This design was run with a modified .lib file in place of the original IHP SG13G2 PDK's. Gate delays, capacitances and power were changed (see the excerpt below), so these are not the results of the original IHP SG13G2. The PDK's .lef, .gds and wire RC files are unchanged.

--- config.mk ---
export PLATFORM = ihp-sg13g2
export DESIGN_NAME = fpu_issue
export DESIGN_NICKNAME = d
export VERILOG_FILES = /design/src/rtl/fpu_pkg.sv /design/src/rtl/fpu_issue_decode.sv /design/src/rtl/fpu_issue.sv
export SDC_FILE = /design/constraint.sdc
export NUM_CORES = 1
export LEC_CHECK = 0
export BUFFER_PORTS_ARGS = -buffer_cell sg13g2_buf_1
export CAP_MARGIN = 0
export CORE_ASPECT_RATIO = 1.75
export CORE_MARGIN = 22
export CORE_UTILIZATION = 60
export DETAILED_ROUTE_END_ITERATION = 10
export LIB_FILES = /design/modified/sg13g2_stdcell_typ_1p20V_25C.lib
export PLACE_DENSITY_LB_ADDON = 0.2
export SETUP_SLACK_MARGIN = 0.1
export SLEW_MARGIN = 25
export SYNTH_ARGS = -nofsm -noshare
export SYNTH_HDL_FRONTEND = slang
export SYNTH_SLANG_ARGS = --single-unit
--- constraint.sdc ---
create_clock -name clk -period 4.57 [get_ports clk]
set_input_delay 0.6855 -clock clk [delete_from_list [all_inputs] [get_ports clk]]
set_output_delay 0.6855 -clock clk [all_outputs]
set_load 0.01 [all_outputs]
--- src/rtl/fpu_pkg.sv ---
// Shared encodings for the FPU issue stage: opcodes, OP-FP funct5 selectors
// and the bubble word sent to the FPU when nothing issues.
package fpu_pkg;

   localparam logic [6:0] OPC_FLW  = 7'b0000111;
   localparam logic [6:0] OPC_FSW  = 7'b0100111;
   localparam logic [6:0] OPC_OPFP = 7'b1010011;

   localparam logic [4:0] F5_ADD    = 5'b00000;
   localparam logic [4:0] F5_SUB    = 5'b00001;
   localparam logic [4:0] F5_MUL    = 5'b00010;
   localparam logic [4:0] F5_CVT_WS = 5'b11000;
   localparam logic [4:0] F5_CVT_SW = 5'b11010;

   localparam logic [31:0] FPU_NOP = 32'h0;

endpackage

--- src/rtl/fpu_issue_decode.sv ---
// Float-register usage decode: which of rs1/rs2 are float reads and
// whether rd is a float write. Unknown encodings use no float registers.
module fpu_issue_decode
   import fpu_pkg::*;
(
   input  logic [6:0] i_opcode,
   input  logic [4:0] i_funct5,
   output logic       o_reads_rs1,
   output logic       o_reads_rs2,
   output logic       o_writes_rd
);

   always_comb begin
      o_reads_rs1 = 1'b0;
      o_reads_rs2 = 1'b0;
      o_writes_rd = 1'b0;
      case (i_opcode)
         OPC_FLW: o_writes_rd = 1'b1;
         OPC_FSW: o_reads_rs2 = 1'b1;
         OPC_OPFP: begin
            case (i_funct5)
               F5_ADD, F5_SUB, F5_MUL: begin
                  o_reads_rs1 = 1'b1;
                  o_reads_rs2 = 1'b1;
                  o_writes_rd = 1'b1;
               end
               F5_CVT_SW: o_writes_rd = 1'b1;
               F5_CVT_WS: o_reads_rs1 = 1'b1;
               default: ;
            endcase
         end
         default: ;
      endcase
   end

endmodule

--- src/rtl/fpu_issue.sv ---
// FPU issue/interlock stage: per-register countdown scoreboard stalls RAW
// hazards against the fixed-depth writeback. Statistics under FPU_ISSUE_STATS_EN.
module fpu_issue
   import fpu_pkg::*;
#(
   parameter int PIPE_DEPTH = 5,
   parameter int NREG       = 32,
   parameter int CNT_W      = 3
) (
   input  logic        clk,
   input  logic        rstn,
   input  logic [31:0] in_inst,
   input  logic        in_valid,
   output logic        in_ready,
   output logic [31:0] fpu_inst,
   output logic        fpu_busy,
   output logic [31:0] stall_cnt,
   output logic [31:0] issue_cnt
);

   logic [NREG-1:0][CNT_W-1:0] r_cnt;
   logic [NREG-1:0][CNT_W-1:0] w_cnt_nxt;
   logic [31:0]                r_fpu_inst;
   logic                       r_busy;
   logic                       w_rd_rs1, w_rd_rs2, w_wr_rd;
   logic                       w_hazard, w_fire;
   logic                       w_busy_nxt;
   logic [4:0]                 w_rs1, w_rs2, w_rd;

   assign w_rs1 = in_inst[19:15];
   assign w_rs2 = in_inst[24:20];
   assign w_rd  = in_inst[11:7];

   fpu_issue_decode u_decode (
      .i_opcode    (in_inst[6:0]),
      .i_funct5    (in_inst[31:27]),
      .o_reads_rs1 (w_rd_rs1),
      .o_reads_rs2 (w_rd_rs2),
      .o_writes_rd (w_wr_rd)
   );

   // Hazard looks at counters as registered, before this edge's update.
   assign w_hazard = (w_rd_rs1 && (r_cnt[w_rs1] != '0)) ||
                     (w_rd_rs2 && (r_cnt[w_rs2] != '0));
   assign in_ready = rstn & ~w_hazard;
   assign w_fire   = in_valid & in_ready;

   always_comb begin
      w_cnt_nxt  = r_cnt;
      w_busy_nxt = 1'b0;
      for (int r = 0; r < NREG; r++) begin
         if (w_fire && w_wr_rd && (w_rd == 5'(r)))
            w_cnt_nxt[r] = CNT_W'(PIPE_DEPTH);
         else if (r_cnt[r] != '0)
            w_cnt_nxt[r] = r_cnt[r] - 1'b1;
         w_busy_nxt = w_busy_nxt | (w_cnt_nxt[r] != '0);
      end
   end

   always_ff @(posedge clk) begin
      if (!rstn) begin
         r_cnt      <= '0;
         r_fpu_inst <= FPU_NOP;
         r_busy     <= 1'b0;
      end else begin
         r_cnt      <= w_cnt_nxt;
         r_fpu_inst <= w_fire ? in_inst : FPU_NOP;
         r_busy     <= w_busy_nxt;
      end
   end

   assign fpu_inst = r_fpu_inst;
   assign fpu_busy = r_busy;

`ifdef FPU_ISSUE_STATS_EN
   logic [31:0] r_stall_cnt, r_issue_cnt;

   always_ff @(posedge clk) begin
      if (!rstn) begin
         r_stall_cnt <= '0;
         r_issue_cnt <= '0;
      end else begin
         if (in_valid && !in_ready) r_stall_cnt <= r_stall_cnt + 32'd1;
         if (w_fire)                r_issue_cnt <= r_issue_cnt + 32'd1;
      end
   end

   assign stall_cnt = r_stall_cnt;
   assign issue_cnt = r_issue_cnt;
`else
   assign stall_cnt = 32'h0;
   assign issue_cnt = 32'h0;
`endif

endmodule

--- ihp-sg13g2_excerpts/config.mk ---
# From ihp-sg13g2/config.mk (excerpt)
# A value set with ?= is a default, which the design's own settings replace.
export DONT_USE_CELLS += \
sg13g2_lgcp_1 \
sg13g2_sighold \
sg13g2_slgcp_1 \
sg13g2_dfrbp_2
export IO_PLACER_V ?= Metal2
export IO_PLACER_H ?= Metal3
export MIN_ROUTING_LAYER    ?= Metal2
export MAX_ROUTING_LAYER    ?= Metal5
--- ihp-sg13g2_excerpts/tech.lef ---
# From ihp-sg13g2/lef/sg13g2_tech.lef (excerpt)
LAYER Metal2
  TYPE ROUTING ;
  DIRECTION VERTICAL ;
  PITCH 0.48 ;
  WIDTH 0.20 ;
END Metal2
LAYER Metal3
  TYPE ROUTING ;
  DIRECTION HORIZONTAL ;
  PITCH 0.42 ;
  WIDTH 0.20 ;
END Metal3
LAYER Metal4
  TYPE ROUTING ;
  DIRECTION VERTICAL ;
  PITCH 0.48 ;
  WIDTH 0.20 ;
END Metal4
LAYER Metal5
  TYPE ROUTING ;
  DIRECTION HORIZONTAL ;
  PITCH 0.42 ;
  WIDTH 0.20 ;
END Metal5
# From ihp-sg13g2/lef/sg13g2_stdcell.lef (excerpt)
SITE CoreSite
  CLASS CORE ;
  SIZE 0.48 BY 3.78 ;
END CoreSite
--- ihp-sg13g2_excerpts/setRC.tcl ---
# From ihp-sg13g2/setRC.tcl (excerpt)
# Resistance in kohm and capacitance in pF, per um of wire. Final timing uses extracted values instead.
set_layer_rc -layer Metal2 -resistance 2.53519E-03 -capacitance 1.69121E-04
set_layer_rc -layer Metal3 -resistance 1.54329E-03 -capacitance 1.82832E-04
set_layer_rc -layer Metal4 -resistance 6.31424E-04 -capacitance 1.66454E-04
set_layer_rc -layer Metal5 -resistance 6.84051E-04 -capacitance 8.57431E-05
set_wire_rc -signal -resistance 2.07259E-03 -capacitance 1.73072E-04
set_wire_rc -clock -resistance 2.48603E-03 -capacitance 1.44812E-04
--- ihp-sg13g2_excerpts/modified/cells.lib ---
/* modified .lib: these are not the original PDK's values */
/* Excerpt of the modified library that the flow read. It holds, for a selection of cell families,
   the type with the most total area after synthesis of the first run. It also covers part of the
   worst setup path after synthesis of the first run. Some of that path's arcs have their delay
   table, with only the index points near the path's slews and loads. Where several tables fit an
   arc's edges, the slowest sets its delay; tables that set no delay on this path are left out.
   Further tables are examples, with their first few index points only. Everything else is left out.
   */
/* /design/modified/sg13g2_stdcell_typ_1p20V_25C.lib (modified) */
library (sg13g2_stdcell_typ_1p20V_25C) {
  delay_model : table_lookup;
  capacitive_load_unit (1,pf);
  leakage_power_unit : "1pW";
  time_unit : "1ns";
  voltage_unit : "1V";
  input_threshold_pct_fall : 50;
  input_threshold_pct_rise : 50;
  nom_voltage : 1.2;
  output_threshold_pct_fall : 50;
  output_threshold_pct_rise : 50;
  slew_lower_threshold_pct_fall : 20;
  slew_lower_threshold_pct_rise : 20;
  slew_upper_threshold_pct_fall : 80;
  slew_upper_threshold_pct_rise : 80;
  power_lut_template (POWER_7x7ds1) {
    variable_1 : input_transition_time;
    variable_2 : total_output_net_capacitance;
  }
  lu_table_template (TIMING_DELAY_7x7ds1) {
    variable_1 : input_net_transition;
    variable_2 : total_output_net_capacitance;
  }
  power_lut_template (passive_POWER_7x1ds1) {
    variable_1 : input_transition_time;
  }
  cell (sg13g2_a21oi_1) {
    area : 9.072;
    cell_leakage_power : 207.203;
    pin (Y) {
      direction : "output";
      function : "!((A1*A2)+B1)";
      internal_power () {
        related_pin : "B1";
        rise_power (POWER_7x7ds1) {
          index_1 ("0.0186, 0.0966");
          index_2 ("0.001, 0.0234, 0.039");
          values ( \
            "0.00134492, 0.00161325, 0.0015885", \
            "0.00130927, 0.00146401, 0.00149281" \
          );
        }
      }
    }
    pin (A1) {
      direction : "input";
      capacitance : 0.00217002;
      rise_capacitance : 0.00214986;
      fall_capacitance : 0.00219018;
    }
    pin (A2) {
      direction : "input";
      capacitance : 0.00219563;
      rise_capacitance : 0.00222899;
      fall_capacitance : 0.00216228;
    }
    pin (B1) {
      direction : "input";
      capacitance : 0.00207237;
      rise_capacitance : 0.00212314;
      fall_capacitance : 0.00202161;
    }
  }
  cell (sg13g2_a221oi_1) {
    area : 14.5152;
    pin (Y) {
      direction : "output";
      function : "!((A1*A2)+(B1*B2)+C1)";
      timing () {
        related_pin : "C1";
        timing_sense : negative_unate;
        timing_type : combinational;
        when : "(!A1 * !A2 * B1 * !B2)";
        cell_rise (TIMING_DELAY_7x7ds1) {
          index_1 ("0.0186, 0.0966, 0.174");
          index_2 ("0.001, 0.0234");
          values ( \
            "0.0553602, 0.207375", \
            "0.0812024, 0.236764", \
            "0.0994557, 0.265945" \
          );
        }
      }
    }
    pin (A1) {
      direction : "input";
      capacitance : 0.00213592;
      rise_capacitance : 0.0021177;
      fall_capacitance : 0.00215413;
    }
    pin (A2) {
      direction : "input";
      capacitance : 0.00216178;
      rise_capacitance : 0.00219655;
      fall_capacitance : 0.00212702;
    }
    pin (B1) {
      direction : "input";
      capacitance : 0.00210566;
      rise_capacitance : 0.00209967;
      fall_capacitance : 0.00211165;
    }
    pin (B2) {
      direction : "input";
      capacitance : 0.00217482;
      rise_capacitance : 0.00222138;
      fall_capacitance : 0.00212828;
    }
    pin (C1) {
      direction : "input";
      capacitance : 0.00205625;
      rise_capacitance : 0.00211203;
      fall_capacitance : 0.00200047;
    }
  }
  cell (sg13g2_a22oi_1) {
    area : 10.8486;
    pin (Y) {
      direction : "output";
      function : "!((A1*A2)+(B1*B2))";
      timing () {
        related_pin : "A2";
        timing_sense : negative_unate;
        timing_type : combinational;
        when : "(A1 * B1)";
        cell_fall (TIMING_DELAY_7x7ds1) {
          index_1 ("0.0966, 0.174");
          index_2 ("0.001, 0.0234");
          values ( \
            "0.0714997, 0.164422", \
            "0.0901894, 0.194143" \
          );
        }
      }
    }
    pin (A1) {
      direction : "input";
      capacitance : 0.0022346;
      rise_capacitance : 0.00221801;
      fall_capacitance : 0.00225119;
    }
    pin (A2) {
      direction : "input";
      capacitance : 0.0022289;
      rise_capacitance : 0.00226588;
      fall_capacitance : 0.00219192;
    }
    pin (B1) {
      direction : "input";
      capacitance : 0.00218727;
      rise_capacitance : 0.00228604;
      fall_capacitance : 0.0020885;
    }
    pin (B2) {
      direction : "input";
      capacitance : 0.00217108;
      rise_capacitance : 0.00221673;
      fall_capacitance : 0.00212544;
    }
  }
  cell (sg13g2_and2_1) {
    area : 9.072;
    cell_leakage_power : 243.57;
    pin (X) {
      direction : "output";
      function : "(A*B)";
      timing () {
        related_pin : "B";
        timing_sense : positive_unate;
        timing_type : combinational;
        cell_fall (TIMING_DELAY_7x7ds1) {
          index_1 ("0.0186, 0.0966");
          index_2 ("0.001, 0.0234");
          values ( \
            "0.0927816, 0.178127", \
            "0.147023, 0.234076" \
          );
        }
      }
    }
    pin (A) {
      direction : "input";
      capacitance : 0.00172894;
      rise_capacitance : 0.00173017;
      fall_capacitance : 0.0017277;
    }
    pin (B) {
      direction : "input";
      capacitance : 0.00172456;
      rise_capacitance : 0.00176086;
      fall_capacitance : 0.00168826;
    }
  }
  cell (sg13g2_buf_1) {
    area : 7.2576;
    cell_leakage_power : 198.571;
    pin (X) {
      direction : "output";
      function : "A";
      timing () {
        related_pin : "A";
        timing_sense : positive_unate;
        timing_type : combinational;
        cell_fall (TIMING_DELAY_7x7ds1) {
          index_1 ("0.0186, 0.0966, 0.174");
          index_2 ("0.001, 0.0234, 0.039");
          values ( \
            "0.0532253, 0.10897, 0.144202", \
            "0.0863361, 0.143557, 0.178856", \
            "0.106475, 0.165099, 0.200507" \
          );
        }
      }
      internal_power () {
        related_pin : "A";
        rise_power (POWER_7x7ds1) {
          index_1 ("0.0186, 0.0966");
          index_2 ("0.001, 0.0234");
          values ( \
            "0.00388581, 0.00416461", \
            "0.00370127, 0.00392979" \
          );
        }
      }
    }
    pin (A) {
      direction : "input";
      capacitance : 0.00160701;
      rise_capacitance : 0.00162784;
      fall_capacitance : 0.00158618;
    }
  }
  cell (sg13g2_dfrbpq_1) {
    area : 48.9888;
    cell_leakage_power : 796.405;
    pin (Q) {
      direction : "output";
      function : "IQ";
      timing () {
        related_pin : "CLK";
        timing_sense : non_unate;
        timing_type : rising_edge;
        cell_rise (TIMING_DELAY_7x7ds1) {
          index_1 ("0.0186, 0.0966");
          index_2 ("0.001, 0.0234, 0.039");
          values ( \
            "0.178196, 0.252574, 0.301954", \
            "0.221027, 0.29606, 0.345573" \
          );
        }
      }
    }
    pin (CLK) {
      direction : "input";
      capacitance : 0.00213265;
      rise_capacitance : 0.0022864;
      fall_capacitance : 0.00195328;
      internal_power () {
        rise_power (passive_POWER_7x1ds1) {
          index_1 ("0.0186, 0.0966");
          values ( \
            "0.0109363, 0.0105539" \
          );
        }
      }
    }
    pin (D) {
      direction : "input";
      capacitance : 0.00109311;
      rise_capacitance : 0.00108534;
      fall_capacitance : 0.00110088;
    }
    pin (RESET_B) {
      direction : "input";
      capacitance : 0.00391673;
      rise_capacitance : 0.00392437;
      fall_capacitance : 0.00391035;
    }
    ff (IQ,IQN) {
      clear : "RESET_B'";
      clocked_on : "CLK";
      next_state : "D";
    }
  }
  cell (sg13g2_inv_1) {
    area : 5.4432;
    cell_leakage_power : 154.358;
    pin (Y) {
      direction : "output";
      function : "!(A)";
    }
    pin (A) {
      direction : "input";
      capacitance : 0.00266673;
      rise_capacitance : 0.00271486;
      fall_capacitance : 0.00261861;
    }
  }
  cell (sg13g2_inv_2) {
    area : 7.2576;
    pin (Y) {
      direction : "output";
      function : "!(A)";
      timing () {
        related_pin : "A";
        timing_sense : negative_unate;
        timing_type : combinational;
        cell_rise (TIMING_DELAY_7x7ds1) {
          index_1 ("0.0186, 0.0966");
          index_2 ("0.001, 0.0468");
          values ( \
            "0.0153783, 0.0724998", \
            "0.0289506, 0.108976" \
          );
        }
      }
    }
    pin (A) {
      direction : "input";
      capacitance : 0.00527764;
      rise_capacitance : 0.00537205;
      fall_capacitance : 0.00518322;
    }
  }
  cell (sg13g2_mux4_1) {
    area : 38.1024;
    cell_leakage_power : 967.148;
    pin (X) {
      direction : "output";
      function : "(A0*(!S0*!S1))+(A1*(S0*!S1))+(A2*(!S0*S1))+(A3*(S0*S1))";
      timing () {
        related_pin : "S0";
        timing_sense : negative_unate;
        timing_type : combinational;
        when : "(A2 * !A3 * S1)";
        cell_fall (TIMING_DELAY_7x7ds1) {
          index_1 ("0.0186, 0.0966");
          index_2 ("0.001, 0.0234, 0.039");
          values ( \
            "0.290304, 0.410911, 0.470847", \
            "0.349298, 0.469694, 0.529792" \
          );
        }
      }
    }
    pin (A0) {
      direction : "input";
      capacitance : 0.00200333;
      rise_capacitance : 0.00203463;
      fall_capacitance : 0.00197202;
    }
    pin (A1) {
      direction : "input";
      capacitance : 0.00198701;
      rise_capacitance : 0.0020164;
      fall_capacitance : 0.00195764;
    }
    pin (A2) {
      direction : "input";
      capacitance : 0.00200236;
      rise_capacitance : 0.00203242;
      fall_capacitance : 0.0019723;
    }
    pin (A3) {
      direction : "input";
      capacitance : 0.00204682;
      rise_capacitance : 0.00207604;
      fall_capacitance : 0.0020176;
    }
    pin (S0) {
      direction : "input";
      capacitance : 0.00593912;
      rise_capacitance : 0.00707808;
      fall_capacitance : 0.00480017;
    }
    pin (S1) {
      direction : "input";
      capacitance : 0.003613;
      rise_capacitance : 0.00365278;
      fall_capacitance : 0.00357322;
    }
  }
  cell (sg13g2_nand2_1) {
    area : 7.2576;
    cell_leakage_power : 117.806;
    pin (Y) {
      direction : "output";
      function : "!(A*B)";
      timing () {
        related_pin : "A";
        timing_sense : negative_unate;
        timing_type : combinational;
        cell_rise (TIMING_DELAY_7x7ds1) {
          index_1 ("0.0186, 0.0966");
          index_2 ("0.001, 0.0234");
          values ( \
            "0.0288519, 0.110313", \
            "0.0555061, 0.164482" \
          );
        }
      }
    }
    pin (A) {
      direction : "input";
      capacitance : 0.00285707;
      rise_capacitance : 0.00289836;
      fall_capacitance : 0.00281578;
    }
    pin (B) {
      direction : "input";
      capacitance : 0.00294834;
      rise_capacitance : 0.00306507;
      fall_capacitance : 0.0028316;
    }
  }
  cell (sg13g2_nor2_1) {
    area : 7.2576;
    cell_leakage_power : 181.602;
    pin (Y) {
      direction : "output";
      function : "!(A+B)";
      timing () {
        related_pin : "A";
        timing_sense : negative_unate;
        timing_type : combinational;
        cell_rise (TIMING_DELAY_7x7ds1) {
          index_1 ("0.0186, 0.0966");
          index_2 ("0.001, 0.0234, 0.039");
          values ( \
            "0.059566, 0.245542, 0.373028", \
            "0.0931671, 0.289737, 0.417652" \
          );
        }
      }
    }
    pin (A) {
      direction : "input";
      capacitance : 0.00276702;
      rise_capacitance : 0.00274108;
      fall_capacitance : 0.00279295;
    }
    pin (B) {
      direction : "input";
      capacitance : 0.00265634;
      rise_capacitance : 0.00272342;
      fall_capacitance : 0.00258926;
    }
  }
  cell (sg13g2_o21ai_1) {
    area : 9.072;
    cell_leakage_power : 234.284;
    pin (Y) {
      direction : "output";
      function : "!((A1+A2)*B1)";
      timing () {
        related_pin : "A1";
        timing_sense : negative_unate;
        timing_type : combinational;
        cell_rise (TIMING_DELAY_7x7ds1) {
          index_1 ("0.0186, 0.0966");
          index_2 ("0.001, 0.0234");
          values ( \
            "0.0815466, 0.272825", \
            "0.116325, 0.312359" \
          );
        }
      }
    }
    pin (A1) {
      direction : "input";
      capacitance : 0.00249495;
      rise_capacitance : 0.00256349;
      fall_capacitance : 0.0024264;
    }
    pin (A2) {
      direction : "input";
      capacitance : 0.00247204;
      rise_capacitance : 0.00261038;
      fall_capacitance : 0.00233371;
    }
    pin (B1) {
      direction : "input";
      capacitance : 0.00237513;
      rise_capacitance : 0.00244172;
      fall_capacitance : 0.00230853;
    }
  }
  cell (sg13g2_or2_1) {
    area : 9.072;
    cell_leakage_power : 284.94;
    pin (X) {
      direction : "output";
      function : "(A+B)";
    }
    pin (A) {
      direction : "input";
      capacitance : 0.00224656;
      rise_capacitance : 0.00223796;
      fall_capacitance : 0.00225515;
    }
    pin (B) {
      direction : "input";
      capacitance : 0.00209038;
      rise_capacitance : 0.00213755;
      fall_capacitance : 0.0020432;
    }
  }
  cell (sg13g2_or4_1) {
    area : 14.5152;
    pin (X) {
      direction : "output";
      function : "(A+B+C+D)";
      timing () {
        related_pin : "B";
        timing_sense : positive_unate;
        timing_type : combinational;
        cell_fall (TIMING_DELAY_7x7ds1) {
          index_1 ("0.0186, 0.0966");
          index_2 ("0.001, 0.0234");
          values ( \
            "0.154126, 0.228019", \
            "0.176673, 0.2507" \
          );
        }
      }
    }
    pin (A) {
      direction : "input";
      capacitance : 0.00235494;
      rise_capacitance : 0.00236693;
      fall_capacitance : 0.00234296;
    }
    pin (B) {
      direction : "input";
      capacitance : 0.00227241;
      rise_capacitance : 0.00230435;
      fall_capacitance : 0.00224047;
    }
    pin (C) {
      direction : "input";
      capacitance : 0.00224259;
      rise_capacitance : 0.00228899;
      fall_capacitance : 0.00219621;
    }
    pin (D) {
      direction : "input";
      capacitance : 0.00216788;
      rise_capacitance : 0.00226278;
      fall_capacitance : 0.00207299;
    }
  }
  cell (sg13g2_tiehi) {
    area : 7.2576;
    cell_leakage_power : 95.8091;
    pin (L_HI) {
      direction : "output";
      function : "1";
    }
  }
}
(results with the modified .lib)
# Word level (Yosys, flattened, before mapping)
# Cells that the tools add are included.
# totals
register_bits	129
latchBits	0
mem_bits_rw	0
rom_bits	0
inputBits	35
output_inout_bits	98
wordCells	322
mem_count	0
# classes
add_sub_neg	32
mul	0
div_mod_pow	0
magnitude_cmp	2
n_eq_ne	38
shifts	0
n_mux	74
bitwise_logic	34
reduce_logical	108
# op_table
op	n
3-bit 2-to-1 mux	66
3-bit nonzero test	66
3-bit by 1-bit subtractor with 3-bit output (second input constant)	32
5-bit == test (second input constant)	18
5-bit by 4-bit == test with 1-bit output (second input constant)	8
1-bit logical AND	35
1-bit bitwise OR	31
3-bit binary-select mux with 5-bit select	2
5-bit by 3-bit == test with 1-bit output (second input constant)	4
5-bit by 2-bit == test with 1-bit output (second input constant)	3
5-bit by 6-bit < comparator with 1-bit output (second input constant)	2
5-bit by 1-bit == test with 1-bit output (second input constant)	2
5-bit zero test	2
4-bit OR reduction	2
7-bit by 3-bit == test with 1-bit output (second input constant)	1
7-bit by 6-bit == test with 1-bit output (second input constant)	1
7-bit == test (second input constant)	1
1-bit 2-to-1 mux	4
1-bit case mux with 2 select lines	2
3-bit OR reduction	1
1-bit bitwise AND	2
2-bit AND reduction	1
1-bit logical OR	1
1-bit NOT	1

# Longest topological paths before layout
# Gate-level depths: netlist of the first run.
# depth
depth_word	44
depth_mapped	14
depth_no_buf	10

# By module
# Synthesis of the first run repeated with hierarchy kept, for this count alone.
# hier_totals
hier_cells	935
hier_area_um2	13892.1
# by_module_without_submodules
module	n_inst	cells_each	area_per_inst_um2	seq_area_each_um2
fpu_issue	1	913	13692.6	6319.6
fpu_issue_decode	1	22	199.5	0.0

# Worst setup path after synthesis of the first run
# Ideal clock, no wire load.
# synth_timing
path_kind	input port to output port
from	input in_inst[22]
to	output in_ready
arrival_time_ns	1.842
required_time_ns	3.885
setup_slack_ns	2.042
path_stages	9
n_path_buf	2
cell_sequence	buf_2 > inv_2 > mux4_1 > and3_1 > or4_1 > a221oi_1 > a22oi_1 > buf_1 > and2_1
# synth_between
elab_chain_len	7
# synth_lines
element	line_no	source
start, declared	fpu_issue.sv:12	input logic [31:0] in_inst,
3-bit binary-select mux with 5-bit select	fpu_issue.sv:44	(w_rd_rs2 && (r_cnt[w_rs2] != '0));
3-bit 2-to-1 mux (implied by the code)	fpu_issue.sv:44	
3-bit nonzero test	fpu_issue.sv:44	
1-bit logical AND	fpu_issue.sv:44	
1-bit logical OR	fpu_issue.sv:43	assign w_hazard = (w_rd_rs1 && (r_cnt[w_rs1] != '0)) ||
1-bit NOT	fpu_issue.sv:45	assign in_ready = rstn & ~w_hazard;
1-bit bitwise AND	fpu_issue.sv:45	
end, declared	fpu_issue.sv:14	output logic in_ready,
# Every way passes these cells. The select of a mux whose other input is x is not followed.

# Worst setup path in the final report of the first run
# layout_timing
from	input in_inst[15]
to	register r_cnt[22] (netlist name)
# layout_between
elab_chain_len	11
# layout_lines
element	line_no	source
3-bit binary-select mux with 5-bit select	fpu_issue.sv:43	
3-bit 2-to-1 mux (implied by the code)	fpu_issue.sv:43	
3-bit nonzero test	fpu_issue.sv:43	
1-bit logical AND	fpu_issue.sv:43	
1-bit logical OR	fpu_issue.sv:43	
1-bit NOT	fpu_issue.sv:45	
1-bit bitwise AND	fpu_issue.sv:45	
1-bit bitwise AND	fpu_issue.sv:46	assign w_fire = in_valid & in_ready;
1-bit logical AND (2 in series)	fpu_issue.sv:52	if (w_fire && w_wr_rd && (w_rd == 5'(r)))
3-bit 2-to-1 mux	fpu_issue.sv:52	
end signal, assigned	fpu_issue.sv:66	r_cnt <= w_cnt_nxt;
end, declared	fpu_issue.sv:21	logic [NREG-1:0][CNT_W-1:0] r_cnt;
# Every way passes these cells. The select of a mux whose other input is x is not followed.
# A chain may end at the register's enable or synchronous reset.

# Use of the excerpt's cells after synthesis of the first run
# synth_cells_by_type
lib_cell	n	total_area_um2
dfrbpq_1	129	6319.6
buf_1	139	1008.8
a21oi_1	91	825.6
o21ai_1	79	716.7
and2_1	55	499.0
nand2_1	62	450.0
nor2_1	45	326.6
inv_1	49	266.7
a221oi_1	15	217.7
a22oi_1	13	141.0
mux4_1	3	114.3
or2_1	12	108.9
or4_1	2	29.0
inv_2	1	7.3
tiehi	1	7.3
types not in the excerpt (20)	235	2623.6
all cells	931	13661.9

# Slew, load and delay along the worst setup path after synthesis of the first run
# Ideal clock, no wire load.
# synth_path_start
path_kind	input port to output port
input_arrival_ns	0.6855
# synth_path_arcs
lib_cell	arc	edges	input_transition_ns	fanout	load_cap_pF	arc_delay_ns
buf_2	A to X	fall to fall	0.0000	4	0.0144	0.0710
inv_2	A to Y	fall to rise	0.0350	8	0.0292	0.0564
mux4_1	S0 to X	rise to fall	0.0584	1	0.0017	0.3240
and3_1	C to X	fall to fall	0.0514	1	0.0022	0.1338
or4_1	B to X	fall to fall	0.0317	1	0.0020	0.1612
a221oi_1	C1 to Y	fall to rise	0.0332	2	0.0045	0.0838
a22oi_1	A2 to Y	rise to fall	0.1150	1	0.0016	0.0784
buf_1	A to X	fall to fall	0.0429	6	0.0141	0.0963
and2_1	B to X	fall to fall	0.0535	1	0.0100	0.1516
# synth_path_end
arrival_time_ns	1.8421
required_time_ns	3.8845
setup_slack_ns	2.0424

(results with the modified .lib)
==> results of run 1 <==
cell families after synthesis:
group                  count (synthesis)
AND/OR/NAND/NOR                      354
buffers and inverters                229
AO/OA/AOI/OAI                        211
flip-flops                           129
multiplexers                           6
other                                  2
layer usage:
metal | wire, µm | track usage (%) | share of wire [%]
Metal2 | 14800 | 28.8 | 49
Metal3 | 11700 | 13.8 | 39
Metal4 | 3710 | 2.14 | 12
Metal5 | 10 | 0 | 0.033
path summary, 6_finish.rpt:
check                   end  slack [ns]  cells past startpoint
setup / recovery  r_cnt[22]        1.44                     15
hold / removal     r_cnt[2]        0.38                      2
setup reg to reg  r_cnt[22]        1.61                     12
hold reg to reg    r_cnt[2]        0.38                      2
metrics by stage:
stage | total power [mW] | utilization [%] | hold slack (ns)
final | 2.67 | 71.0 | 0.381
after global routing | 2.75 | 71.0 | 0.399
after CTS | 2.67 | 71.0 | 0.377
after detailed placement | 1.63 | 64.3 | 0.373
after global placement | 1.63 | 64.3 | 0.360
after floorplan | 1.61 | - | 0.326
registers in the layout, summed over array words and instances, names as in the netlist:
register  flops
r_cnt        96
fpu_inst     32
fpu_busy      1
power by group through the flow:
stage	logic [mW]	registers (mW)	clock network, mW
2_1_floorplan	0.0694	1.54	0
3_3_place_gp	0.0927	1.54	0
3_5_place_dp	0.0932	1.54	0
4_1_cts	0.0943	1.53	1.05
5_1_grt	0.114	1.53	1.10
6_report	0.101	1.53	1.04
cell usage after synthesis, types with 12 or more instances:
master,n
sg13g2_nor3_1,33
sg13g2_nor4_1,19
sg13g2_inv_1,49
sg13g2_nand4_1,20
sg13g2_nor2_1,45
sg13g2_nor3_2,13
sg13g2_a221oi_1,15
sg13g2_nand3_1,12
sg13g2_a21oi_1,91
sg13g2_buf_2,31
sg13g2_nand2b_1,22
sg13g2_or2_1,12
sg13g2_o21ai_1,79
sg13g2_dfrbpq_1,129
sg13g2_buf_1,139
sg13g2_a21o_1,12
sg13g2_nand2_1,62
sg13g2_a22oi_1,13
sg13g2_and2_1,55
sg13g2_and3_1,30
critical path, delay by kind of cell:
kind | cells | cell delay (ns)
simple gates | 7 | 1.23
compound gates | 3 | 0.57
buf+inv | 5 | 0.82
final cells by class:
class / instances / share of cell area [%]
tie cells: 193 / 8.82
inverters: 50 / 1.72
clock buffers: 50 / 9.53
repair buffers: 105 / 4.80
flip-flops and latches: 129 / 39.8
multi-input cells: 571 / 35.4
==> Flow_metrics.wiki, run 1 <==
{| class="wikitable"
! Metric !! Value
|-
| Total GRT Usage || 10.7%
|-
| Number of placed I/O pins || between 100 and 150
|-
| Switching pwr || 0.414 mW
|-
| Main combinational cell family by area after synthesis || simple AND/OR/NAND/NOR gates
|-
| Initial cell density of the core || 61.1%
|-
| TritonCTS clock tree || done
|-
| Post-CTS sizing || 0
|-
| Most prevalent standard cell on the critical path || sg13g2_buf_1
|-
| Commonest cells after routing, fill and taps aside || sg13g2_dfrbpq_1 (129), sg13g2_tiehi (129), sg13g2_buf_1 (105), sg13g2_a21oi_1 (91), sg13g2_o21ai_1 (79)
|-
| Leakage power figure || approximately 830 nW
|-
| Avg Synthesized Cell Area || 14.7 µm²
|-
| CP arrival || around 3.3 ns
|-
| Fin. max-slew vios || 0
|-
| Max VDD drop || between 2 and 2.5 mV
|-
| Violated checks || max-fanout violations
|-
| Slowest cell delay on critical path || 0.32 ns
|-
| Floorplan die width || roughly 160 µm
|-
| Final Wtd Congestion || 0.540
|-
| Int Power || approximately 2.3 mW
|-
| Clock latency reported for the late side of the worst-skew pair || 0.33 ns
|-
| Series of cell instances along the critical path || buf_1 -> buf_1 -> buf_1 -> nor2b_1 -> a21oi_1 -> o21ai_1 -> nand4_1 -> and3_1 -> a221oi_1 -> buf_1 -> and2_1 -> and2_1 -> buf_1 -> nand2_2 -> and3_1
|-
| CP startpoint kind || input port
|-
| Total half-perimeter wirelength after legalization and detailed placement || 24300 µm
|-
| Number of buffers inserted by post-CTS setup repair || 0
|-
| Clock transition at the registers of the reported paths || 0.02 ns
|-
| Biggest area contributors in the synthesized netlist || sg13g2_dfrbpq_1 (46%), sg13g2_buf_1 (7.4%), sg13g2_a21oi_1 (6.0%)
|-
| Filler cell count || ~1100
|-
| Flip-flop cell with the highest count after synthesis || sg13g2_dfrbpq_1
|-
| Worst hold path startpoint || r_cnt[2]
|-
| Synthesized-area fraction occupied by ao, oa, aoi and oai cells || about 15%
|-
| Endpoint required time on the critical path || ~4.8 ns
|-
| Upper clock frequency limit || 319 MHz
|-
| Die height || 244 µm
|-
| Tap Cells || 0
|-
| Fraction of the mapped netlist area in simple logic gates || 24.7%
|-
| Bufs on Longest Clock Path || 3
|-
| Reg power frac || 57.2%
|-
| Area growth from synthesis to layout || 16.3%
|-
| Cts-stage hold buffer count || 0
|-
| Post-detailed-route via-to-cell ratio || 6.10
|-
| Worst path slowest cell || sg13g2_a221oi_1
|-
| Post-synthesis instance area || 13700 µm²
|-
| DP Cell Count || 1048
|-
| Flip-flop and latch count after synthesis || 129
|-
| Row Count || between 50 and 60
|-
| Total clock buffers created by CTS || 49
|-
| Pre-CTS setup slack || 1.18 ns
|-
| Clock root buffer || sg13g2_buf_8
|-
| Violation count after the first detailed-route iteration || between 600 and 700
|-
| Clock period minus worst slack || 3.13 ns
|-
| Floorplan die area || ~39000 µm²
|-
| Standard cell area after detailed placement || 14400 µm²
|-
| Hold Crit Class || flop to flop
|-
| Proportion of power drawn by combinational gates || 3.8%
|-
| Ant. Diodes || 0
|-
| Smallest setup slack after layout || roughly 1.4 ns
|-
| Count of distinct cell types in the synthesized netlist || 35
|-
| Wirelength, routed || between 30000 and 40000 µm
|-
| Core ar. || 22400 µm²
|-
| Count of warnings emitted by yosys || 1
|-
| Area of combinational cells with multiple inputs || between 5000 and 6000 µm²
|-
| Max Clock Skew || approximately 0.014 ns
|-
| Largest area contributor in the synthesized netlist || sg13g2_dfrbpq_1
|-
| Proportion of synthesized area in mux cells || about 1.2%
|-
| Critical path peak fanout || 7
|-
| Portion of synthesized cell area occupied by the leading cell type || 46.3%
|-
| Cells after synthesis || roughly 930
|-
| Number of sinks on the clock net || 129
|-
| Via count of the first global-routing pass || 6072
|-
| Pins over their fanout limit || 1
|-
| Worst R2R Start || r_cnt[94]
|-
| Detail-routed net length per standard cell || roughly 28 µm
|-
| Antenna violations before repair || 0
|-
| Total Negative Setup Slacks || 0 ns
|-
| Fraction of synthesized cell area in xor and xnor cells || 0%
|-
| Final cell area excluding filler cells || 15900 µm²
|-
| Clock power frac || 39.0%
|-
| Layout Nets || roughly 1100
|-
| Final standard cell count with taps included and fillers excluded || 1098
|-
| Timing startpoint of the critical path || in_inst[15]
|-
| Total of buffers placed on input and output ports || 68
|-
| Type of the setup path with the least slack || input port to flop
|-
| RSZ-0062 raised after global routing || no
|-
| Wire length of the first global-routing pass || 44500 µm
|-
| Setup violators final || 0
|-
| Result of the run || finished with violations
|-
| Drt first pass iters || 5
|-
| GRT overflow || 0
|-
| Power density cells || 168 nW/µm²
|-
| Slew @ Worst Pin || a little under 0.9 ns
|-
| Endpoint kind of the worst setup timing path || flop
|-
| Antenna violation net count after detailed routing || 0
|-
| Worst relative slew slack || 64.5%
|-
| Total vias in the final route || 6694
|-
| Total of max-cap violations || 0
|-
| Switching power share of the total || 15.5%
|-
| Final-report hold violation count || 0
|-
| Final Cycle Share || 68.5%
|-
| Layout cell share with drive strength beyond 1 || 6.47%
|-
| H-tree levels || 5
|-
| Maximum number of pins on one net before global-route repair || 17
|-
| Post-synthesis sequential area ratio || 46.3%
|-
| DRC viols || 0
|-
| Area used by sequential logic in the layout || 6320 µm²
|}
Note: power is estimated with default switching activity, not from simulation.
==> run 2, diff against run 1 <==
- CORE_UTILIZATION: 60 -> 52
- clock period: 4.57 -> 2.7 ns (I/O delays scaled with it)
(results with the modified .lib)
==> Flow_metrics.wiki, run 2 (same netlist as run 1, synthesis figures left out) <==
{| class="wikitable"
! Metric !! Value
|-
| CP arrival || 2.62 ns (was 3.32 ns)
|-
| Area growth from synthesis to layout || 19.1% (was 16.3%)
|-
| Register with the most flip-flops || r_cnt (unchanged)
|-
| Endpoint required time on the critical path || 2.88 ns (was 4.76 ns)
|-
| Final Cycle Share || approximately nine tenths
|-
| CP startpoint kind || flop (was input port)
|-
| Power density cells || 279 nW/µm² (was 168 nW/µm²)
|-
| Setup violators final || 0 (unchanged)
|-
| Via count of the first global-routing pass || 6410 (was 6072)
|-
| Total GRT Usage || 9.96% (was 10.7%)
|-
| DP Cell Count || 1086 (was 1048)
|-
| Maximum number of pins on one net before global-route repair || 17 (unchanged)
|-
| Reg power frac || 57.0% (was 57.2%)
|-
| Max Clock Skew || 0.00660 ns (was 0.0140 ns)
|-
| Detail-routed net length per standard cell || 27.7 µm (was 27.6 µm)
|-
| Wire length of the first global-routing pass || 46800 µm (was 44500 µm)
|-
| Ant. Diodes || 0 (unchanged)
|-
| Total vias in the final route || 6762 (was 6694)
|-
| Final Hold Slack || 0.261 ns (was 0.381 ns)
|-
| Worst relative slew slack || 80.1% (was 64.5%)
|-
| Floorplan die width || 167 µm (was 158 µm)
|-
| TritonCTS clock tree || done (unchanged)
|-
| Flip-flop count of the largest register after layout || 96 (unchanged)
|-
| Endpoint kind of the worst setup timing path || flop (unchanged)
|-
| Total clock buffers created by CTS || 49 (unchanged)
|-
| Final-report hold violation count || 0 (unchanged)
|-
| Clock period minus worst slack || 2.44 ns
|-
| DRC viols || 0 (unchanged)
|-
| Critical path capture point || fpu_busy (was r_cnt[22])
|-
| Switching pwr || 0.714 mW (was 0.414 mW)
|-
| Total of buffers placed on input and output ports || 68 (unchanged)
|-
| Violation count after the first detailed-route iteration || 552 (was 606)
|-
| Final standard cell count with taps included and fillers excluded || 1142 (was 1098)
|-
| Clock transition at the registers of the reported paths || 0.02 ns (about the same)
|-
| Final cell area excluding filler cells || 16300 µm² (was 15900 µm²)
|-
| Upper clock frequency limit || 410 MHz
|-
| Pre-CTS setup slack || -0.105 ns (was 1.18 ns)
|-
| GRT overflow || 0 (unchanged)
|-
| Fin. max-slew vios || 0 (unchanged)
|-
| Type of the setup path with the least slack || flop to flop (was input port to flop)
|-
| Number of sinks on the clock net || 129 (unchanged)
|-
| Row Count || 56 (was 52)
|-
| Total half-perimeter wirelength after legalization and detailed placement || 25600 µm (was 24300 µm)
|-
| Clock latency reported for the late side of the worst-skew pair || 0.32 ns (was 0.33 ns)
|-
| Proportion of power drawn by combinational gates || 3.9% (was 3.8%)
|-
| Tap Cells || 0 (unchanged)
|-
| Switching power share of the total || 15.7% (was 15.5%)
|-
| H-tree levels || 5 (unchanged)
|-
| Leakage power figure || 1140 nW (was 835 nW)
|-
| Timing startpoint of the critical path || r_cnt[63] (was in_inst[15])
|-
| Antenna violation net count after detailed routing || 0 (unchanged)
|-
| Clock root buffer || sg13g2_buf_8 (unchanged)
|-
| Critical path peak fanout || 5 (was 7)
|-
| Number of placed I/O pins || 133 (unchanged)
|-
| Layout Nets || 1178 (was 1134)
|-
| Cts-stage hold buffer count || 0 (unchanged)
|-
| Hold Crit Class || input port to flop (was flop to flop)
|-
| Clock power frac || 39.1% (was 39.0%)
|-
| Sum of routed wire segments on Metal2 || 16700 µm (was 14800 µm)
|-
| Antenna violations before repair || 0 (unchanged)
|-
| Total length of routed Metal4 wires || 3140 µm (was 3710 µm)
|-
| Wirelength, routed || 31600 µm (was 30300 µm)
|-
| Endpoint of the worst register-to-register path || fpu_busy (was r_cnt[22])
|-
| Die height || 258 µm (was 244 µm)
|-
| Tot Pwr || 4.54 mW (was 2.67 mW)
|-
| Standard cell area after detailed placement || 14700 µm² (was 14400 µm²)
|-
| Max VDD drop || 5.25 mV (was 2.25 mV)
|-
| Total of max-cap violations || 0 (unchanged)
|-
| Final Wtd Congestion || 0.539 (was 0.540)
|-
| Bufs on Longest Clock Path || 3 (unchanged)
|-
| Routed Metal3 length || 11800 µm (was 11700 µm)
|-
| Violated checks || max-fanout violations (unchanged)
|-
| Core ar. || 25900 µm² (was 22400 µm²)
|-
| Post-detailed-route via-to-cell ratio || 5.92 (was 6.10)
|-
| Worst R2R Start || r_cnt[63] (was r_cnt[94])
|-
| Result of the run || finished with violations (unchanged)
|-
| Int Power || 3.83 mW (was 2.26 mW)
|-
| Commonest cells after routing, fill and taps aside || sg13g2_buf_1 (139), sg13g2_dfrbpq_1 (129), sg13g2_tiehi (129), sg13g2_a21oi_1 (91), sg13g2_o21ai_1 (79) (was sg13g2_dfrbpq_1 (129), sg13g2_tiehi (129), sg13g2_buf_1 (105), sg13g2_a21oi_1 (91), sg13g2_o21ai_1 (79))
|-
| Slew @ Worst Pin || 0.500 ns (was 0.890 ns)
|-
| Smallest setup slack after layout || 0.259 ns (was 1.44 ns)
|-
| Floorplan die area || 43000 µm² (was 38500 µm²)
|-
| Slack of the worst reg-to-reg path || 0.26 ns (was 1.61 ns)
|-
| Pins over their fanout limit || 1 (unchanged)
|-
| Layout cell share with drive strength beyond 1 || 7.53% (was 6.47%)
|-
| Drt first pass iters || 5 (unchanged)
|-
| RSZ-0062 raised after global routing || no (unchanged)
|-
| Initial cell density of the core || 52.7% (was 61.1%)
|-
| Count of cells along the worst register-to-register path || 9 (was 12)
|-
| Commonest non-fill, non-tap cell in the layout || sg13g2_buf_1
|}
run 2: changes by cell type in the layout (fill, tap and decap cells not counted):
cell / change
sg13g2_buf_2: +10
sg13g2_buf_1: +34
sg13g2_nor3_2: +2
sg13g2_nor4_1: -3
sg13g2_nor3_1: -2
sg13g2_nor4_2: +3
run 2: power groups by stage:
stage                     logic [mW]  clock network [mW]  registers (mW)
after CTS                      0.167                1.79            2.59
after floorplan                0.117                   0            2.61
after global routing           0.200                1.89            2.59
after detailed placement       0.165                   0            2.61
after global placement         0.165                   0            2.61
final                          0.176                1.78            2.59
run 2: worst min-delay path by stage:
stage / startpoint / endpoint / slack [ns] / cells after the start
detailed placement: r_cnt[74] / r_cnt[74] / 0.36 / 2
finish: in_inst[25] / fpu_inst[25] / 0.26 / 2
global placement: r_cnt[92] / r_cnt[91] / 0.35 / 2
global route: in_inst[25] / fpu_inst[25] / 0.23 / 2
CTS: in_inst[25] / fpu_inst[25] / 0.24 / 2
floorplan: r_cnt[92] / r_cnt[91] / 0.33 / 2
run 2: layout make-up:
class	instances	area (µm²)
Multi-Input combinational cell	571	5660
Fill cell	1392	9640
Sequential cell	129	6320
Timing Repair Buffer	149	1100
Tie cell	193	1400
Inverter	50	274
Clock buffer	50	1510
run 2: worst max-delay path, cell delays in order (launching register included):
cell and delay [ns]:
sg13g2_dfrbpq_1 0.23, sg13g2_o21ai_1 0.31, sg13g2_nand4_1 0.24, sg13g2_nor4_1 0.30
sg13g2_nand3_1 0.17, sg13g2_nor4_1 0.28, sg13g2_nand4_1 0.22, sg13g2_or4_1 0.21
sg13g2_nor4_2 0.24, sg13g2_a21oi_1 0.09
run 2: metal layers:
metal / GRT usage [%] / vias up / part of all wire, %
Metal2: 28.2 / 2999 / 53
Metal4: 1.30 / 6 / 9.9
Metal1: - / 3406 / -
Metal5: 0 / - / 0.14
Metal3: 12.6 / 351 / 37
run 2: repair_timing:
action / CTS / global route
setup endpoints to repair: 0 / 18
gates resized for setup: 0 / 5
setup buffers: 0 / 6
run 2: metrics by stage:
stage	util, %	setup TNS, ns
finish	62.8	0
CTS	62.4	0
detailed placement	56.6	-0.105
global placement	56.6	-0.0812
global route	62.8	0
floorplan	-	0
==> run 3, diff against run 2 <==
- ABC_AREA: unset -> 1
- CAP_MARGIN: 0 -> 40
(results with the modified .lib)
==> Flow_metrics.wiki, run 3 <==
{| class="wikitable"
! Metric !! Value
|-
| Clock power frac || 39.1% (about the same)
|-
| Slowest cell delay on critical path || 0.22 ns (was 0.31 ns)
|-
| Wire length of the first global-routing pass || 47700 µm (was 46800 µm)
|-
| Proportion of power drawn by combinational gates || 3.9% (about the same)
|-
| Total clock buffers created by CTS || 49 (unchanged)
|-
| Portion of synthesized cell area occupied by the leading cell type || 45.5% (was 46.3%)
|-
| Switching power share of the total || 15.8% (was 15.7%)
|-
| Standard cell area after detailed placement || 15400 µm² (was 14700 µm²)
|-
| TritonCTS clock tree || done (unchanged)
|-
| Detail-routed net length per standard cell || 23.7 µm (was 27.7 µm)
|-
| CP arrival || 2.57 ns (was 2.62 ns)
|-
| Biggest area contributors in the synthesized netlist || sg13g2_dfrbpq_1 (46%), sg13g2_a21oi_1 (13%), sg13g2_nor2_1 (8.2%) (was sg13g2_dfrbpq_1 (46%), sg13g2_buf_1 (7.4%), sg13g2_a21oi_1 (6.0%))
|-
| Clock period minus worst slack || 2.39 ns (was 2.44 ns)
|-
| Final standard cell count with taps included and fillers excluded || 1334 (was 1142)
|-
| Die height || 260 µm (was 258 µm)
|-
| Result of the run || finished with violations (unchanged)
|-
| Post-synthesis sequential area ratio || 45.5% (was 46.3%)
|-
| Wirelength, routed || 31600 µm (about the same)
|-
| Count of warnings emitted by yosys || 1 (unchanged)
|-
| Area of combinational cells with multiple inputs || 5720 µm² (was 5660 µm²)
|-
| Layout cell share with drive strength beyond 1 || 10.1% (was 7.53%)
|-
| Commonest non-fill, non-tap cell in the layout || sg13g2_a21oi_1 (was sg13g2_buf_1)
|-
| Clock root buffer || sg13g2_buf_8 (unchanged)
|-
| Switching pwr || 0.715 mW (was 0.714 mW)
|-
| Layout Nets || 1370 (was 1178)
|-
| DRC viols || 0 (unchanged)
|-
| CP startpoint kind || flop (unchanged)
|-
| Maximum number of pins on one net before global-route repair || 17 (unchanged)
|-
| Cts-stage hold buffer count || 0 (unchanged)
|-
| Total half-perimeter wirelength after legalization and detailed placement || 25700 µm (was 25600 µm)
|-
| Clock transition at the registers of the reported paths || 0.02 ns (about the same)
|-
| Via count of the first global-routing pass || 6928 (was 6410)
|-
| Number of sinks on the clock net || 129 (unchanged)
|-
| Cells after synthesis || 1041 (was 931)
|-
| Int Power || 3.82 mW (was 3.83 mW)
|-
| Final cell area excluding filler cells || 17000 µm² (was 16300 µm²)
|-
| Flip-flop and latch count after synthesis || 129 (unchanged)
|-
| Avg Synthesized Cell Area || 13.3 µm² (was 14.7 µm²)
|-
| Max Clock Skew || 0.0111 ns (was 0.00660 ns)
|-
| Violation count after the first detailed-route iteration || 498 (was 552)
|-
| Number of placed I/O pins || 133 (unchanged)
|-
| Critical path peak fanout || 8 (was 5)
|-
| Most prevalent standard cell on the critical path || sg13g2_nand2_1
|-
| Total Negative Setup Slacks || 0 ns (unchanged)
|-
| Filler cell count || 1413 (was 1392)
|-
| Final Hold Slack || 0.267 ns (was 0.261 ns)
|-
| Floorplan die area || 43600 µm² (was 43000 µm²)
|-
| Antenna violations before repair || 0 (unchanged)
|-
| Clock latency reported for the late side of the worst-skew pair || 0.33 ns (was 0.32 ns)
|-
| Hold Crit Class || input port to flop (unchanged)
|-
| Pre-CTS setup slack || 0.0630 ns (was -0.105 ns)
|-
| Smallest setup slack after layout || 0.312 ns (was 0.259 ns)
|-
| Row Count || 56 (unchanged)
|-
| Post-synthesis instance area || 13900 µm² (was 13700 µm²)
|-
| Cell family with the largest share of critical-path delay || simple AND/OR/NAND/NOR gates (unchanged)
|-
| Worst path slowest cell || sg13g2_dfrbpq_1 (was sg13g2_o21ai_1)
|-
| Count of distinct cell types in the synthesized netlist || 35 (unchanged)
|-
| Number of buffers and inverters on the critical path || 3 (was 0)
|-
| Area growth from synthesis to layout || 22.4% (was 19.1%)
|-
| Flip-flop cell with the highest count after synthesis || sg13g2_dfrbpq_1 (unchanged)
|-
| Fin. max-slew vios || 0 (unchanged)
|-
| Setup violators final || 0 (unchanged)
|-
| Largest area contributor in the synthesized netlist || sg13g2_dfrbpq_1 (unchanged)
|-
| Max VDD drop || 5.71 mV (was 5.25 mV)
|-
| Drt first pass iters || 5 (unchanged)
|-
| Most instantiated library cell after synthesis || sg13g2_a21oi_1 (was sg13g2_buf_1)
|-
| Violated checks || max-fanout violations (unchanged)
|-
| Pins over their fanout limit || 1 (unchanged)
|-
| Type of the setup path with the least slack || flop to flop (unchanged)
|-
| Power density cells || 267 nW/µm² (was 279 nW/µm²)
|-
| GRT overflow || 0 (unchanged)
|-
| Final Wtd Congestion || 0.579 (was 0.539)
|-
| Total GRT Usage || 9.78% (was 9.96%)
|-
| Endpoint required time on the critical path || 2.88 ns (about the same)
|-
| Total of max-cap violations || 0 (unchanged)
|-
| Flip-flop count of the largest register after layout || 96 (unchanged)
|-
| Tap Cells || 0 (unchanged)
|-
| Upper clock frequency limit || 419 MHz (was 410 MHz)
|-
| Series of cell instances along the critical path || nor2_2 -> nand2_1 -> a21oi_1 -> nand2b_1 -> a21oi_1 -> nand2_1 -> nand2_1 -> a21oi_2 -> nand2_2 -> nand3_1 -> nor2b_2 -> buf_2 -> buf_4 -> a21oi_1 -> inv_1 -> nand2_1 -> nor2_1 -> nand2_1 -> nor2_2 -> nor2b_2 -> a21oi_2 (was o21ai_1 -> nand4_1 -> nor4_1 -> nand3_1 -> nor4_1 -> nand4_1 -> or4_1 -> nor4_2 -> a21oi_1)
|-
| DP Cell Count || 1281 (was 1086)
|-
| Slew @ Worst Pin || 0.579 ns (was 0.500 ns)
|-
| Most common library cells after synthesis || sg13g2_a21oi_1 (198), sg13g2_nor2_1 (157), sg13g2_inv_1 (146) (was sg13g2_buf_1 (139), sg13g2_dfrbpq_1 (129), sg13g2_a21oi_1 (91))
|-
| Total vias in the final route || 7187 (was 6762)
|-
| Bufs on Longest Clock Path || 3 (unchanged)
|-
| Endpoint kind of the worst setup timing path || flop (unchanged)
|-
| Final-report hold violation count || 0 (unchanged)
|-
| H-tree levels || 5 (unchanged)
|-
| Register with the most flip-flops || r_cnt (unchanged)
|-
| Leakage power figure || 1110 nW (was 1140 nW)
|-
| Final Cycle Share || 88.4% (was 90.4%)
|-
| Commonest cells after routing, fill and taps aside || sg13g2_a21oi_1 (197), sg13g2_nor2_1 (150), sg13g2_inv_1 (146), sg13g2_buf_1 (145) (was sg13g2_buf_1 (139), sg13g2_dfrbpq_1 (129), sg13g2_tiehi (129), sg13g2_a21oi_1 (91), sg13g2_o21ai_1 (79))
|-
| Post-detailed-route via-to-cell ratio || 5.39 (was 5.92)
|-
| Floorplan die width || 167 µm (about the same)
|-
| Area used by sequential logic in the layout || 6320 µm² (unchanged)
|-
| Reg power frac || 57.0% (about the same)
|-
| Antenna violation net count after detailed routing || 0 (unchanged)
|-
| Total of buffers placed on input and output ports || 68 (unchanged)
|-
| Initial cell density of the core || 53.1% (was 52.7%)
|-
| RSZ-0062 raised after global routing || no (unchanged)
|-
| Ant. Diodes || 0 (unchanged)
|-
| Worst relative slew slack || 76.9% (was 80.1%)
|-
| Core ar. || 26100 µm² (was 25900 µm²)
|}
run 3: cell families after synthesis:
family          Yosys count  synth area share (%)
simple gates            424                  25.4
buf+inv                 260                  13.6
compound gates          226                  15.4
flops                   129                  45.5
other cells               2                 0.105
run 3: power by group through the flow:
| stage | clock [mW] | sequential (mW) | combinational (mW) |
|---|---|---|---|
| floorplan | 0 | 2.61 | 0.120 |
| global placement | 0 | 2.61 | 0.165 |
| detailed placement | 0 | 2.61 | 0.165 |
| CTS | 1.79 | 2.59 | 0.166 |
| global route | 1.88 | 2.59 | 0.201 |
| finish | 1.77 | 2.59 | 0.175 |
run 3: metal layers:
| metal | wire length [µm] | vias to the layer above | GRT usage (%) |
|---|---|---|---|
| Metal2 | 16200 | 3167 | 26.1 |
| Metal3 | 12900 | 275 | 13.8 |
| Metal5 | 17 | - | 0 |
| Metal1 | - | 3743 | - |
| Metal4 | 2440 | 2 | 0.657 |
run 3: timing repair:
action / CTS / global route
setup buffers: 0 / 3
endpoints found under the setup margin: 0 / 1
resized for setup: 0 / 17
run 3: final cells by class:
| class | count | area share, % |
|---|---|---|
| Sequential cell | 129 | 37.2 |
| Multi-Input combinational cell | 650 | 33.6 |
| Clock buffer | 50 | 8.90 |
| Tie cell | 193 | 8.24 |
| Timing Repair Buffer | 164 | 7.24 |
| Inverter | 148 | 4.78 |
run 3: through the flow:
step / util, % / power [mW]
after global routing: 65.1 / 4.67
after detailed placement: 58.9 / 2.77
final: 65.1 / 4.54
after CTS: 64.7 / 4.55
after global placement: 58.9 / 2.77
after floorplan: - / 2.73
run 3: final timing paths:
path,from,end,slack (ns),depth (start not counted)
max,r_cnt[82],fpu_busy,0.31,21
min reg2reg,r_cnt[24],r_cnt[24],0.39,3
min,in_inst[12],fpu_inst[12],0.27,2
max reg2reg,r_cnt[82],fpu_busy,0.31,21
